File: src/rtl/mac_stream_scheduler_pkg.sv
// Shared FSM state type, datapath widths and helpers for the MAC stream scheduler.
package mac_sched_pkg;

   typedef enum logic [1:0] {
      IDLE   = 2'd0,
      STREAM = 2'd1,
      GAP    = 2'd2
   } sched_state_t;

   localparam int POSIT_W   = 32;
   localparam int TAG_DEPTH = 2;

   // Index that sits `off` places after `base` in a ring of n requesters.
   function automatic int unsigned rr_index(input int unsigned base,
                                            input int unsigned off,
                                            input int unsigned n);
      return (base + off) % n;
   endfunction

endpackage

File: src/rtl/mac_tag_fifo.sv
// Two-entry tag FIFO tracking which requester owns each outstanding MAC bank result.
module mac_tag_fifo
   import mac_sched_pkg::*;
#(
   parameter int TW = 1
) (
   input  logic          clk,
   input  logic          rst,
   input  logic          flush,
   input  logic          push,
   input  logic [TW-1:0] push_data,
   input  logic          pop,
   output logic [TW-1:0] pop_data,
   output logic          full,
   output logic          empty
);

   localparam int PTR_W = $clog2(TAG_DEPTH);
   localparam int CNT_W = $clog2(TAG_DEPTH + 1);

   logic [TW-1:0]    mem_reg [TAG_DEPTH];
   logic [PTR_W-1:0] wr_ptr_reg;
   logic [PTR_W-1:0] rd_ptr_reg;
   logic [CNT_W-1:0] count_reg;
   logic             do_push;
   logic             do_pop;

   assign full     = (count_reg == CNT_W'(TAG_DEPTH));
   assign empty    = (count_reg == '0);
   assign do_push  = push && !full;
   assign do_pop   = pop && !empty;
   assign pop_data = mem_reg[rd_ptr_reg];

   always_ff @(posedge clk) begin
      if (do_push) begin
         mem_reg[wr_ptr_reg] <= push_data;
      end
   end

   always_ff @(posedge clk) begin
      if (rst || flush) begin
         wr_ptr_reg <= '0;
         rd_ptr_reg <= '0;
         count_reg  <= '0;
      end else begin
         if (do_push) wr_ptr_reg <= wr_ptr_reg + PTR_W'(1);
         if (do_pop)  rd_ptr_reg <= rd_ptr_reg + PTR_W'(1);
         case ({do_push, do_pop})
            2'b10:   count_reg <= count_reg + CNT_W'(1);
            2'b01:   count_reg <= count_reg - CNT_W'(1);
            default: count_reg <= count_reg;
         endcase
      end
   end

endmodule

File: src/rtl/mac_stream_scheduler.sv
// Round-robin scheduler streaming requester dot products into one shared MAC, tagging results.
// Optional watchdog on outstanding results: define MAC_SCHED_WATCHDOG_EN.
module mac_stream_scheduler
   import mac_sched_pkg::*;
#(
   parameter int NREQ      = 2,
   parameter int WD_CYCLES = 64
) (
   input  logic                      clk,
   input  logic                      rst,
   input  logic [NREQ-1:0]           req_valid,
   input  logic [NREQ*POSIT_W-1:0]   req_a,
   input  logic [NREQ*POSIT_W-1:0]   req_b,
   input  logic [NREQ-1:0]           req_last,
   output logic [NREQ-1:0]           req_ready,
   output logic [POSIT_W-1:0]        mac_unum1,
   output logic [POSIT_W-1:0]        mac_unum2,
   output logic                      mac_valid,
   output logic                      mac_finish,
   output logic                      mac_rst,
   input  logic [POSIT_W-1:0]        mac_sum,
   input  logic                      mac_isInf,
   input  logic                      mac_overflow,
   input  logic                      mac_finish_out,
   output logic                      res_valid,
   output logic [$clog2(NREQ)-1:0]   res_id,
   output logic [POSIT_W-1:0]        res_sum,
   output logic                      res_isInf,
   output logic                      res_overflow,
   output logic                      busy,
   output logic                      wd_err
);

   localparam int TW = $clog2(NREQ);

   sched_state_t       state_reg;
   logic [TW-1:0]      grant_reg;
   logic [TW-1:0]      rr_ptr_reg;
   logic [POSIT_W-1:0] mac_unum1_reg;
   logic [POSIT_W-1:0] mac_unum2_reg;
   logic               mac_valid_reg;
   logic               mac_finish_reg;
   logic               mac_rst_reg;
   logic               res_valid_reg;
   logic [TW-1:0]      res_id_reg;
   logic [POSIT_W-1:0] res_sum_reg;
   logic               res_isinf_reg;
   logic               res_overflow_reg;

   logic [POSIT_W-1:0] a_arr    [NREQ];
   logic [POSIT_W-1:0] b_arr    [NREQ];
   logic [TW-1:0]      cand_idx [NREQ];
   logic               win_found;
   logic [TW-1:0]      win_idx;
   logic [TW-1:0]      next_rr;
   logic               grant_now;
   logic               accept;
   logic               beat_last;
   logic               pop;
   logic [TW-1:0]      pop_tag;
   logic               fifo_full;
   logic               fifo_empty;
   logic               wd_trip;

   genvar gi;
   generate
      for (gi = 0; gi < NREQ; gi++) begin : g_req
         assign a_arr[gi]    = req_a[gi*POSIT_W +: POSIT_W];
         assign b_arr[gi]    = req_b[gi*POSIT_W +: POSIT_W];
         assign cand_idx[gi] = TW'(rr_index(32'(rr_ptr_reg), gi, NREQ));
      end
   endgenerate

   // Scan from the far end so the candidate closest to rr_ptr wins.
   always_comb begin
      win_found = 1'b0;
      win_idx   = '0;
      for (int k = NREQ - 1; k >= 0; k--) begin
         if (req_valid[cand_idx[k]]) begin
            win_found = 1'b1;
            win_idx   = cand_idx[k];
         end
      end
   end

   assign next_rr   = TW'(rr_index(32'(grant_reg), 1, NREQ));
   assign grant_now = (state_reg == IDLE) && win_found && !fifo_full && !wd_trip;
   assign accept    = (state_reg == STREAM) && req_valid[grant_reg];
   assign beat_last = req_last[grant_reg];
   assign pop       = mac_finish_out && !fifo_empty;
   assign req_ready = (state_reg == STREAM) ? (NREQ'(1) << grant_reg) : '0;
   assign busy      = (state_reg != IDLE) || !fifo_empty;

   mac_tag_fifo #(
      .TW (TW)
   ) u_tag_fifo (
      .clk       (clk),
      .rst       (rst),
      .flush     (wd_trip),
      .push      (grant_now),
      .push_data (win_idx),
      .pop       (pop),
      .pop_data  (pop_tag),
      .full      (fifo_full),
      .empty     (fifo_empty)
   );

   always_ff @(posedge clk) begin
      mac_rst_reg <= rst;
      if (rst) begin
         state_reg        <= IDLE;
         grant_reg        <= '0;
         rr_ptr_reg       <= '0;
         mac_unum1_reg    <= '0;
         mac_unum2_reg    <= '0;
         mac_valid_reg    <= 1'b0;
         mac_finish_reg   <= 1'b0;
         res_valid_reg    <= 1'b0;
         res_id_reg       <= '0;
         res_sum_reg      <= '0;
         res_isinf_reg    <= 1'b0;
         res_overflow_reg <= 1'b0;
      end else begin
         mac_valid_reg  <= accept;
         mac_finish_reg <= accept && beat_last;
         if (accept) begin
            mac_unum1_reg <= a_arr[grant_reg];
            mac_unum2_reg <= b_arr[grant_reg];
         end
         res_valid_reg <= pop;
         if (pop) begin
            res_id_reg       <= pop_tag;
            res_sum_reg      <= mac_sum;
            res_isinf_reg    <= mac_isInf;
            res_overflow_reg <= mac_overflow;
         end
         case (state_reg)
            IDLE: begin
               if (grant_now) begin
                  grant_reg <= win_idx;
                  state_reg <= STREAM;
               end
            end
            STREAM: begin
               if (accept && beat_last) begin
                  state_reg  <= GAP;
                  rr_ptr_reg <= next_rr;
               end
            end
            GAP:     state_reg <= IDLE;
            default: state_reg <= IDLE;
         endcase
         if (wd_trip) state_reg <= IDLE;
      end
   end

`ifdef MAC_SCHED_WATCHDOG_EN
   localparam int WD_W = $clog2(WD_CYCLES + 1);

   logic [WD_W-1:0] wd_cnt_reg;
   logic            wd_err_reg;

   // Trips on the WD_CYCLES-th consecutive cycle with a result outstanding and no pop.
   assign wd_trip = !fifo_empty && !pop && (wd_cnt_reg == WD_W'(WD_CYCLES - 1));
   assign wd_err  = wd_err_reg;

   always_ff @(posedge clk) begin
      if (rst) begin
         wd_cnt_reg <= '0;
         wd_err_reg <= 1'b0;
      end else begin
         if (pop || fifo_empty || wd_trip) wd_cnt_reg <= '0;
         else                              wd_cnt_reg <= wd_cnt_reg + WD_W'(1);
         if (wd_trip) wd_err_reg <= 1'b1;
      end
   end
`else
   assign wd_trip = 1'b0;
   assign wd_err  = 1'b0;
`endif

   assign mac_unum1    = mac_unum1_reg;
   assign mac_unum2    = mac_unum2_reg;
   assign mac_valid    = mac_valid_reg;
   assign mac_finish   = mac_finish_reg;
   assign mac_rst      = mac_rst_reg;
   assign res_valid    = res_valid_reg;
   assign res_id       = res_id_reg;
   assign res_sum      = res_sum_reg;
   assign res_isInf    = res_isinf_reg;
   assign res_overflow = res_overflow_reg;

endmodule

File: config.mk
export PLATFORM = ihp-sg13g2
export DESIGN_NAME = mac_stream_scheduler
export DESIGN_NICKNAME = d
export VERILOG_FILES = /design/src/rtl/mac_stream_scheduler_pkg.sv /design/src/rtl/mac_tag_fifo.sv /design/src/rtl/mac_stream_scheduler.sv
export SDC_FILE = /design/constraint.sdc
export NUM_CORES = 1
export LEC_CHECK = 0
export BUFFER_PORTS_ARGS = -buffer_cell sg13g2_buf_2
export CORE_ASPECT_RATIO = 1.4
export CORE_UTILIZATION = 49
export DETAILED_ROUTE_END_ITERATION = 6
export PLACE_DENSITY = 0.82
export SYNTH_ARGS = -nofsm -noshare
export SYNTH_HDL_FRONTEND = slang
export SYNTH_SLANG_ARGS = --single-unit
File: constraint.sdc
create_clock -name clk -period 1.2 [get_ports clk]
set_input_delay 0.24 -clock clk [delete_from_list [all_inputs] [get_ports clk]]
set_output_delay 0.24 -clock clk [all_outputs]
set_load 0.005 [all_outputs]
* Yosys cells after proc, flatten, opt, wreduce, memory -nomap -nowiden
Memory sizes are Yosys's and may differ from the RTL's. A register that Yosys moved wholly into a read port is not among the register bits. Cells that the tools add are included.
Cells by class: muxes and demuxes 25, bitwise operators 1, eq/ne operators 6, reduce and logical (&&, ||, !) cells 17, $lt $le $gt $ge 4, $add $sub $neg 6, shift operators 1
Operator list (number):
- $mux 32 | 6
- $mux 1 | 14
- $pmux 2 s2 | 2
- $logic_and 1x1->1 | 7
- $lt 1x2->1 const B | 3
- $mux 2 | 3
- $reduce_and 2->1 | 3
- $add 1x1->1 const B | 4
- $eq 2x1->1 const B | 2
- $eq 2x2->1 const B | 2
- $logic_not 2->1 | 2
- $ne 2x1->1 const B | 2
- $reduce_bool 2->1 | 2
- $add 2x1->2 const B | 1
- $ge 2x2->1 const B | 1
- $logic_not 1->1 | 2
- $not 1->2 | 1
- $shl 1x1->2 const A | 1
- $sub 2x1->2 const B | 1
- $logic_or 1x1->1 | 1
Word-level totals: memories kept 1, RAM bits 2, output and inout bits 107, input bits 169, logic and storage cells 76, flip-flop bits (word level) 110
Memories:
- u_tag_fifo.mem_reg | depth 2, bits a word 1, rd ports 1, clocked after memory_dff 1, wr ports 1, line mac_tag_fifo.sv:21 | logic [TW-1:0] mem_reg [TAG_DEPTH];

* Depth between registers and ports, before layout
Gate-level depths: netlist (run 1).
depth in word-level cells 10, depth in mapped cells 8, gate-level depth less buffers 4

* Hierarchy
Synthesis (run 1) repeated with hierarchy kept, for this count alone.
Second synthesis, totals: cells, all modules 667, area, all modules 11367.2 sq um
By module, submodules not included:
- mac_stream_scheduler | area each 10728.5 sq um, seq. area each 5241.8 sq um, times used 1, cells an instance 632
- mac_tag_fifo | area each 638.7 sq um, seq. area each 342.9 sq um, times used 1, cells an instance 35

* Least setup slack after synthesis (run 1)
No wires, ideal clock.
kind register -> register, start register grant_reg, end register mac_unum1_reg[23] (netlist: mac_unum1[23]), period minus slack after synthesis 927 ps, slack 273 ps, library setup time 128 ps, path buffers 4, data required time 1072 ps, arrival 799 ps, cell stages (with the launch flop) 9, cell sequence dfrbpq_1 buf_8 nand2b_2 a21o_1 buf_8 buf_16 buf_16 nor2_2 nor3_2
Between the ends: longest elaborated chain between the ends 4, elaborated cells on any way between the ends 7, classes of those cells 5 x mux; 1 x bitwise; 1 x reduce/logical
RTL lines:
- start, declared | line mac_stream_scheduler.sv:37 | logic [TW-1:0] grant_reg;
- start signal, assigned | line mac_stream_scheduler.sv:140 | grant_reg <= win_idx;
- $not 1->2 (not written as such) | line mac_stream_scheduler.sv:127 | mac_unum1_reg <= a_arr[grant_reg];
- $mux 32 (not written as such) (3 in series) | line mac_stream_scheduler.sv:127
- end signal, assigned | line mac_stream_scheduler.sv:127
- end, declared | line mac_stream_scheduler.sv:39 | logic [POSIT_W-1:0] mac_unum1_reg;
Parallel ways exist; a longest one is shown, timed or not. The select of a mux whose other input is x is not followed. A chain may end at the register's enable or synchronous reset.

* Worst setup path in the final report (run 1)
start register state_reg[1], end output req_ready[0]
Between the ends: longest elaborated chain between the ends 2
RTL lines:
- start, declared | line mac_stream_scheduler.sv:36 | sched_state_t state_reg;
- start signal, assigned | line mac_stream_scheduler.sv:111 | state_reg <= IDLE;
- start signal, assigned | line mac_stream_scheduler.sv:141 | state_reg <= STREAM;
- start signal, assigned | line mac_stream_scheduler.sv:146 | state_reg <= GAP;
- $eq 2x1->1 | line mac_stream_scheduler.sv:91 | assign req_ready = (state_reg == STREAM) ? (NREQ'(1) << grant_reg) : '0;
- $mux 2 | line mac_stream_scheduler.sv:91
- end, declared | line mac_stream_scheduler.sv:15 | output logic [NREQ-1:0] req_ready,
No other way between the ends.

==> impl_metrics.ini, run 1 <==
[synth]
synthesis.area_um2 = 10400
synth_cell_type_count = 30
syn_area_per_cell_um2 = 18.1
yosysSeqAreaShare_pct = 53.1
yosys_warnings = 1
ys_ff_latch = 113
synthCells = 577

[min_path]
min_from = mac_sum[22]
hold_class = input pin to flop

[setup_path]
worstPathRequired_ns = 0.96
crit_chain = nand2b_2, nor2_1, buf_2
cp-start-kind = flop
max_stage_delay_ns = 0.20
worst-setup-path-type = flop to primary output
crit_slowest_cell = dfrbpq_2
cp-end-kind = primary output
cp-startpoint = state_reg[1]
cp_data_arrival_time_ns = 0.88
path_max_fanout = 4
worstReg2RegStart = grant_reg

[timing]
worstMarginPinSlew_ns = 0.176
finalHoldViolCount = 0
rsz0062_at_grt = false
fmax_ghz = 0.896
finalCritPeriodShare_pct = 93.0
finClkSkew_ns = 0.00891
drv_fanout = 1
slew_headroom_pct = 93.0
setup-violations-final = 0
period_needed_ns = 1.12
maxSlewViolCount = 0

[power_and_ir_drop]
power.density_nw_per_um2 = 813
p_switching_mw = 2.33
swShare_pct = 18.5
pwr-share-clk_pct = 43.9
power_frac_seq_pct = 45.1
ir_drop_mv = 25.9
pwr-share-comb_pct = 11.0
power.leakage_nw = 460
power_mw = 12.6
intPower_mw = 10.2

[layout]
instances_no_fill = 1066
fin_nets = 1222
final_cell_mix = buf_2 (294), tiehi (113), nor2_1 (112)
area_delta_synth_final_pct = 48.2
final_core_util_pct = 74.0
drive_gt1_share_pct = 37.4
diodes = 0
fillCellCount = 949
final_common_cell = buf_2

[run]
max_cap_violations = 0

[route]
routedWlPerCell_um = 24.6
drt_pass1_iterations = 4
antenna_left = 0
drc = 0
drt-total-wl_um = 26200
drtIter0Drc = 285
vias = 5328
detail_route.vias_per_cell = 5.00

[clock_network]
clkSinkCount = 113
cts_buffer_depth = 3
h-tree-depth = 5
cts_root_buf = buf_8
cts_tree = done
clk_latency_ns = 0.36
cts_made_buffers = 49
clkTransAtPathRegs_ns = 0.02

[floorplanning]
initial_utilization_pct = 49.9
die_x_um = 158
die-area_um2 = 32900
rows = 45
num_io_pins = 276
fp.coreArea_um2 = 20900
tapCellCount = 0
die_y_um = 208

[global_routing]
grt_pass1_wl_um = 39000
overflow = 0
grt_max_degree = 17
antenna_found_initial = 0
grt_usage_pct = 10.5
grt_pass1_vias = 5560

[placement]
gp_congestion = 0.587
portBuffers = 274
post-dp-hpwl_um = 20900
place_inst = 997

[outcome]
violations = max-fanout violations
status = finished with violations
==> cells by family (layout without fill, tap and decap cells) <==
family / after synthesis / count (layout) / share of synthesized area (%)
AO/OA/AOI/OAI: 45 / 45 / 4.02
other: 2 / 114 / 0.139
XOR/XNOR: 2 / 2 / 0.278
flip-flops: 113 / 113 / 53.1
AND/OR/NAND/NOR: 302 / 302 / 24.3
multiplexers: 68 / 68 / 11.8
buffers and inverters: 45 / 422 / 6.42
==> Yosys cell counts <==
library cell,instances,area [um2]
buf_2,13,118
nor2b_2,1,12.7
a21oi_1,40,363
dfrbpq_1,113,5540
xnor2_1,1,14.5
a21o_1,1,12.7
nor2b_1,6,54.4
buf_1,15,109
nor4_1,2,21.8
nand2b_1,5,45.4
and2_1,2,18.1
mux2_1,68,1230
nor3_2,8,131
inv_1,1,5.44
nand2b_2,1,14.5
nor4_2,1,21.8
nor2_2,27,294
tielo,1,7.26
tiehi,1,7.26
nor2_1,113,820
a21oi_2,1,14.5
nand3_1,3,27.2
nor3_1,59,535
a22oi_1,1,10.8
nand2_1,74,537
xor2_1,1,14.5
buf_16,4,181
buf_4,3,43.5
buf_8,9,212
o21ai_1,2,18.1
==> power groups by stage <==
stage	sequential (mW)	combinational [mW]	clock, mW
floorplan	5.68	0.782	0
global placement	5.69	1.32	0
detailed placement	5.70	1.34	0
CTS	5.67	1.36	5.58
global route	5.69	1.51	5.80
finish	5.67	1.38	5.52
==> timing repair <==
item                       in CTS  in global routing
hold buffers                    0                  0
resized for setup               3                  8
setup buffers                   0                  5
setup endpoints to repair       2                 19
==> area by class of cell <==
cell class | instances | area, um2 | area share (%)
Sequential cell | 113 | 5540 | 35.8
Multi-Input combinational cell | 417 | 4230 | 27.3
Timing Repair Buffer | 357 | 3280 | 21.2
Clock buffer | 49 | 1500 | 9.73
Tie cell | 114 | 827 | 5.35
Clock inverter | 15 | 81.6 | 0.528
Inverter | 1 | 5.44 | 0.0352
==> per-layer routing <==
layer   global-route usage [%]  wire (um)
Metal4                   0.123        601
Metal5                       0          0
Metal3                    15.4      10800
Metal2                    27.9      14800
==> critical path, delay by kind of cell (launching register included) <==
| kind | cells | cell delay (ns) |
|---|---|---|
| buffers and inverters | 1 | 0.09 |
| flip-flops | 1 | 0.20 |
| AND/OR/NAND/NOR | 2 | 0.22 |
==> final timing paths <==
check                                    end  slack (ns)  cells after the start
worst min-delay path             res_sum[22]        0.05                      3
worst max-delay path            req_ready[0]        0.08                      3
worst max register to register  mac_unum1[1]        0.12                      6
worst min register to register  res_overflow        0.29                      2
==> through the flow <==
step | setup slack (ns) | hold WS (ns) | cell area, um2 | TNS (ns)
after floorplan | 0.273 | 0.272 | 11200 | 0
after global placement | 0.111 | 0.284 | 13800 | 0
after detailed placement | -0.0571 | 0.289 | 13800 | -0.260
after CTS | 0.0127 | 0.0315 | 15400 | 0
after global routing | 0.00186 | 0.00550 | 15500 | 0
final | 0.0842 | 0.0490 | 15500 | 0
Note: power is estimated with default switching activity, not from simulation.
==> inputs of run 2 (changes only) <==
==> constraint.sdc (replaced) <==
create_clock -name clk -period 1.1 [get_ports clk]
set_input_delay 0.22 -clock clk [delete_from_list [all_inputs] [get_ports clk]]
set_output_delay 0.22 -clock clk [all_outputs]
set_load 0.005 [all_outputs]
==> run 2 against run 1 <==
The run still ends with max-fanout violations unresolved. Sequential cell count is the same. Via count grew 0.60%. Largest power group unchanged. Count of clock-buffer cells in the layout unchanged. Setup slack lost 0.079 ns. Clock power grew 9.1%. Sequential power up 9.0%. First-iteration DRC count down 12%. Critical endpoint unchanged. Die area did not move. Power rose by 9.9%. Global-route usage grew 0.21 points.
==> impl_metrics.ini, run 2 (synthesis results as in run 1) <==
[outcome]
status = finished with violations
violations = max-fanout violations

[clock_network]
cts_made_buffers = 49
clk_latency_ns = 0.36
clkTransAtPathRegs_ns = 0.02
holdBufCountCts = 0
clkSinkCount = 113
h-tree-depth = 5
cts_buffer_depth = 3
cts_tree = done
cts_root_buf = buf_8

[placement]
post-dp-hpwl_um = 21200
place_inst = 998
gp_congestion = 0.583
dpl_cell_area_um2 = 13900
portBuffers = 274

[power_and_ir_drop]
pwr-share-comb_pct = 11.7
swShare_pct = 18.6
power.leakage_nw = 447
intPower_mw = 11.2
power.density_nw_per_um2 = 873
p_switching_mw = 2.56
pwr-share-clk_pct = 43.6
ir_drop_mv = 13.1
power_frac_seq_pct = 44.8

[floorplanning]
initial_utilization_pct = 49.9
die_y_um = 208
rows = 45
die_x_um = 158
num_io_pins = 276
tapCellCount = 0
fp.coreArea_um2 = 20900
die-area_um2 = 32900

[layout]
instances_no_fill = 1069
area_delta_synth_final_pct = 51.6
final_common_cell = buf_2
postLayoutCellArea_um2 = 15800
fin_nets = 1225
regArea_um2 = 5540
diodes = 0
drive_gt1_share_pct = 39.9
final_core_util_pct = 75.7
multi_input_area_um2 = 4320
final_cell_mix = buf_2 (291), tiehi (113), nor2_1 (111)
fillCellCount = 920

[global_routing]
grt_use_metal4_pct = 0.0817
grt-busiest-layer = Metal2
grt_pass1_vias = 5701
overflow = 0
grt_usage_pct = 10.7
grt_max_degree = 17
metal2_usage_pct = 28.6
grt_pass1_wl_um = 39600
antenna_found_initial = 0
gr-usage-metal3_pct = 15.6

[timing]
drv_fanout = 1
period_needed_ns = 1.09
fmax_ghz = 0.914
hold_ws_ns = 0.0287
setup-violations-final = 0
maxSlewViolCount = 0
finalCritPeriodShare_pct = 99.5
fin_tns_setup_ns = 0
rsz0062_at_grt = true
worstMarginPinSlew_ns = 0.226
finClkSkew_ns = 0.00752
finalHoldViolCount = 0
slew_headroom_pct = 91.0

[setup_path]
worst-setup-path-type = flop to primary output
crit_chain = nand2b_1, buf_8, nor2_2, buf_2
max_stage_delay_ns = 0.19
cp_data_arrival_time_ns = 0.87
cp-end-kind = primary output
cp-start-kind = flop
crit_slowest_cell = dfrbpq_2
worstPathRequired_ns = 0.88
path_max_fanout = 4

[route]
drt_pass1_iterations = 4
drt-metal2-wl_um = 15200
drc = 0
route.metal3.wl_um = 11100
routedWlPerCell_um = 25.2
antenna_left = 0
drt-total-wl_um = 26900
drtIter0Drc = 252
vias = 5360
metal4_length_um = 557
detail_route.vias_per_cell = 5.01

[run]
max_cap_violations = 0

[min_path]
hold_class = input pin to flop
run 2: timing repair:
item                       4_1_cts  5_1_grt
gates resized for setup         16       31
setup endpoints to repair       20       37
setup buffers                    5        2
run 2: critical path: cells and delay by family, from the launching register on:
kind          cells  cell delay (ns)
buf+inv           2             0.18
flops             1             0.19
simple gates      2             0.15
run 2: worst paths after layout:
| path | endpoint | cells past startpoint | startpoint | slack [ns] |
|---|---|---|---|---|
| worst max register to register | mac_unum1[3] | 7 | state_reg[1] | 0.04 |
| worst min-delay path | res_sum[4] | 3 | mac_sum[4] | 0.03 |
| worst min register to register | res_sum[4] | 2 | res_sum[4] | 0.29 |
| worst max-delay path | req_ready[0] | 4 | state_reg[1] | 0.006 |
run 2: power by group through the flow:
stage                     Clock [mW]  Sequential [mW]  Combinational (mW)
final                           6.02             6.18                1.61
after global routing            6.30             6.21                1.76
after CTS                       6.06             6.19                1.54
after detailed placement           0             6.22                1.49
after global placement             0             6.20                1.46
after floorplan                    0             6.20               0.853
run 2: metrics by stage:
stage	power (mW)	setup WS (ns)
6_report	13.8	0.00563
5_1_grt	14.3	-0.0711
4_1_cts	13.8	-0.0135
3_5_place_dp	7.71	-0.120
3_3_place_gp	7.66	0.0542
2_1_floorplan	7.05	0.173
run 2: final cells by class:
class	instances	share of cell area, %
Multi-Input combinational cell	417	27.3
Clock inverter	15	0.516
Inverter	1	0.0344
Sequential cell	113	35.0
Clock buffer	49	9.51
Timing Repair Buffer	360	22.4
Tie cell	114	5.23
run 2: metal layers:
metal	vias up	share of wire, %
Metal5	-	0.078
Metal4	2	2.1
Metal3	95	41
Metal2	2393	57
Metal1	2870	-
==> inputs of run 3 (changes only) <==
--- a/config.mk
+++ b/config.mk
@@ -7,9 +7,10 @@
 export LEC_CHECK = 0
 export BUFFER_PORTS_ARGS = -buffer_cell sg13g2_buf_2
 export CORE_ASPECT_RATIO = 1.4
+export CORE_MARGIN = 24
 export CORE_UTILIZATION = 49
 export DETAILED_ROUTE_END_ITERATION = 6
-export PLACE_DENSITY = 0.82
+export PLACE_DENSITY = 0.84
 export SYNTH_ARGS = -nofsm -noshare
 export SYNTH_HDL_FRONTEND = slang
 export SYNTH_SLANG_ARGS = --single-unit
==> run 3 against run 2 <==
The flow still finishes with violations (max-fanout violations). Combinational power barely moved. Global-route usage fell by 1.1 points. Clock skew fell by 0.0035 ns. Hold slack improved by 0.0046 ns. Maximum frequency rose by 0.51%. Die area rose by 15%. Power fell by 0.33%. Final area fell by 0.58%. Critical path type unchanged. First-iteration DRC count rose by 9.9%.
==> impl_metrics.ini, run 3 (synthesis results as in run 1) <==
[route]
drc = 0
drt-total-wl_um = 28000
antenna_left = 0
drt-metal2-wl_um = 15900
routedWlPerCell_um = 26.0
metal4_length_um = 614
drt_pass1_iterations = 5
vias = 5360
detail_route.vias_per_cell = 4.98
drtIter0Drc = 277
route.metal3.wl_um = 11500

[setup_path]
cp-end-kind = primary output
r2r_end = mac_unum1[3]
critPathCapture = busy
path_max_fanout = 3
cp-startpoint = state_reg[0]
worstReg2RegStart = state_reg[1]
rrSetupSlack_ns = 0.05
reg2reg_depth = 8
worstPathRequired_ns = 0.88
cp-start-kind = flop
cp_data_arrival_time_ns = 0.87
worst-setup-path-type = flop to primary output

[timing]
setup-violations-final = 0
hold_ws_ns = 0.0333
fmax_ghz = 0.918
period_needed_ns = 1.09
finalHoldViolCount = 0
finClkSkew_ns = 0.00401
maxSlewViolCount = 0
slew_headroom_pct = 91.1
worstMarginPinSlew_ns = 0.224
rsz0062_at_grt = true
drv_fanout = 1
finalCritPeriodShare_pct = 99.0

[global_routing]
grt_usage_pct = 9.64
grt_pass1_wl_um = 40500
grt_max_degree = 17
grt_pass1_vias = 5666
antenna_found_initial = 0
overflow = 0

[power_and_ir_drop]
power.leakage_nw = 451
pwr-share-clk_pct = 43.6
pwr-share-comb_pct = 11.5
power_mw = 13.8
power.density_nw_per_um2 = 876
p_switching_mw = 2.54
swShare_pct = 18.5
intPower_mw = 11.2
power_frac_seq_pct = 44.9
ir_drop_mv = 30.4

[clock_network]
h-tree-depth = 5
clkTransAtPathRegs_ns = 0.02
clkSinkCount = 113
clk_latency_ns = 0.36
cts_root_buf = buf_8
cts_made_buffers = 49
cts_buffer_depth = 3
cts_tree = done

[placement]
portBuffers = 274
post-dp-hpwl_um = 22400
gp_congestion = 0.583
dpl_cell_area_um2 = 13800
place_inst = 997

[layout]
instances_no_fill = 1076
fin_nets = 1232
multi_input_area_um2 = 4310
postLayoutCellArea_um2 = 15700
area_delta_synth_final_pct = 50.7
final_cell_mix = buf_2 (298), tiehi (113), dfrbpq_1 (110)
fillCellCount = 923
diodes = 0
drive_gt1_share_pct = 39.3
regArea_um2 = 5540
final_common_cell = buf_2

[floorplanning]
tapCellCount = 0
num_io_pins = 276
fp.coreArea_um2 = 20900
initial_utilization_pct = 49.9
rows = 45
die_y_um = 221
die_x_um = 171
die-area_um2 = 37800

[outcome]
status = finished with violations
violations = max-fanout violations

[min_path]
hold_class = input pin to flop

[run]
max_cap_violations = 0
-- run 3: cell types whose count changed in the layout (fill, tap and decap cells not counted) --
cell     change
nor2_2       +2
buf_4        -2
nor2_1       -2
nand2_1      -1
buf_2        +7
nand2_2      +1
nor3_2       -3
nor3_1       +3
buf_8        -8
buf_1       +10
-- run 3: layout make-up --
cell class,count,area share [%]
sequential,113,35.2
multi-input combinational,417,27.4
clock inverter,15,0.519
clock buffer,49,9.57
tie,114,5.26
timing repair buffer,367,22.0
inverter,1,0.0346
-- run 3: stage by stage --
| step | util [%] | worst slack (ns) | setup TNS, ns |
|---|---|---|---|
| final | 75.2 | 0.0112 | 0 |
| after global placement | 66.1 | 0.0113 | 0 |
| after floorplan | - | 0.173 | 0 |
| after global routing | 75.2 | -0.0590 | -0.168 |
| after detailed placement | 66.1 | -0.0506 | -0.124 |
| after CTS | 74.0 | -0.00644 | -0.00669 |
-- run 3: worst max-delay path, stage by stage, from the launching register on --
cell and delay [ns]:
dfrbpq_2 0.19, buf_2 0.09, nor2_2 0.09, nand2_2 0.06
buf_2 0.09
-- run 3: worst min-delay path by stage --
stage / from / endpoint / depth (start not counted)
final: mac_sum[0] / res_sum[0] / 3
after global routing: mac_sum[9] / res_sum[9] / 3
after CTS: mac_sum[25] / res_sum[25] / 3
after detailed placement: res_sum[12] / res_sum[12] / 2
after global placement: res_sum[18] / res_sum[18] / 2
after floorplan: rst / mac_rst / 0
-- run 3: power by group through the flow --
stage | clock network, mW | registers (mW) | logic [mW]
4_1_cts | 6.05 | 6.18 | 1.51
3_3_place_gp | 0 | 6.21 | 1.44
3_5_place_dp | 0 | 6.22 | 1.48
5_1_grt | 6.28 | 6.21 | 1.74
2_1_floorplan | 0 | 6.20 | 0.853
6_report | 6.00 | 6.18 | 1.59
-- run 3: per-layer routing --
metal	track usage (%)	vias up	share of wire, %
Metal4	0	2	2.2
Metal1	-	2884	-
Metal3	14.3	110	41
Metal5	0	-	0.032
Metal2	25.4	2364	57
-- run 3: timing repair --
item	4_1_cts	5_1_grt
gates resized for setup	10	30
setup buffers	4	12
hold buffers	0	0
endpoints found under the setup margin	7	45
pin swaps	1	5
cloned	0	0
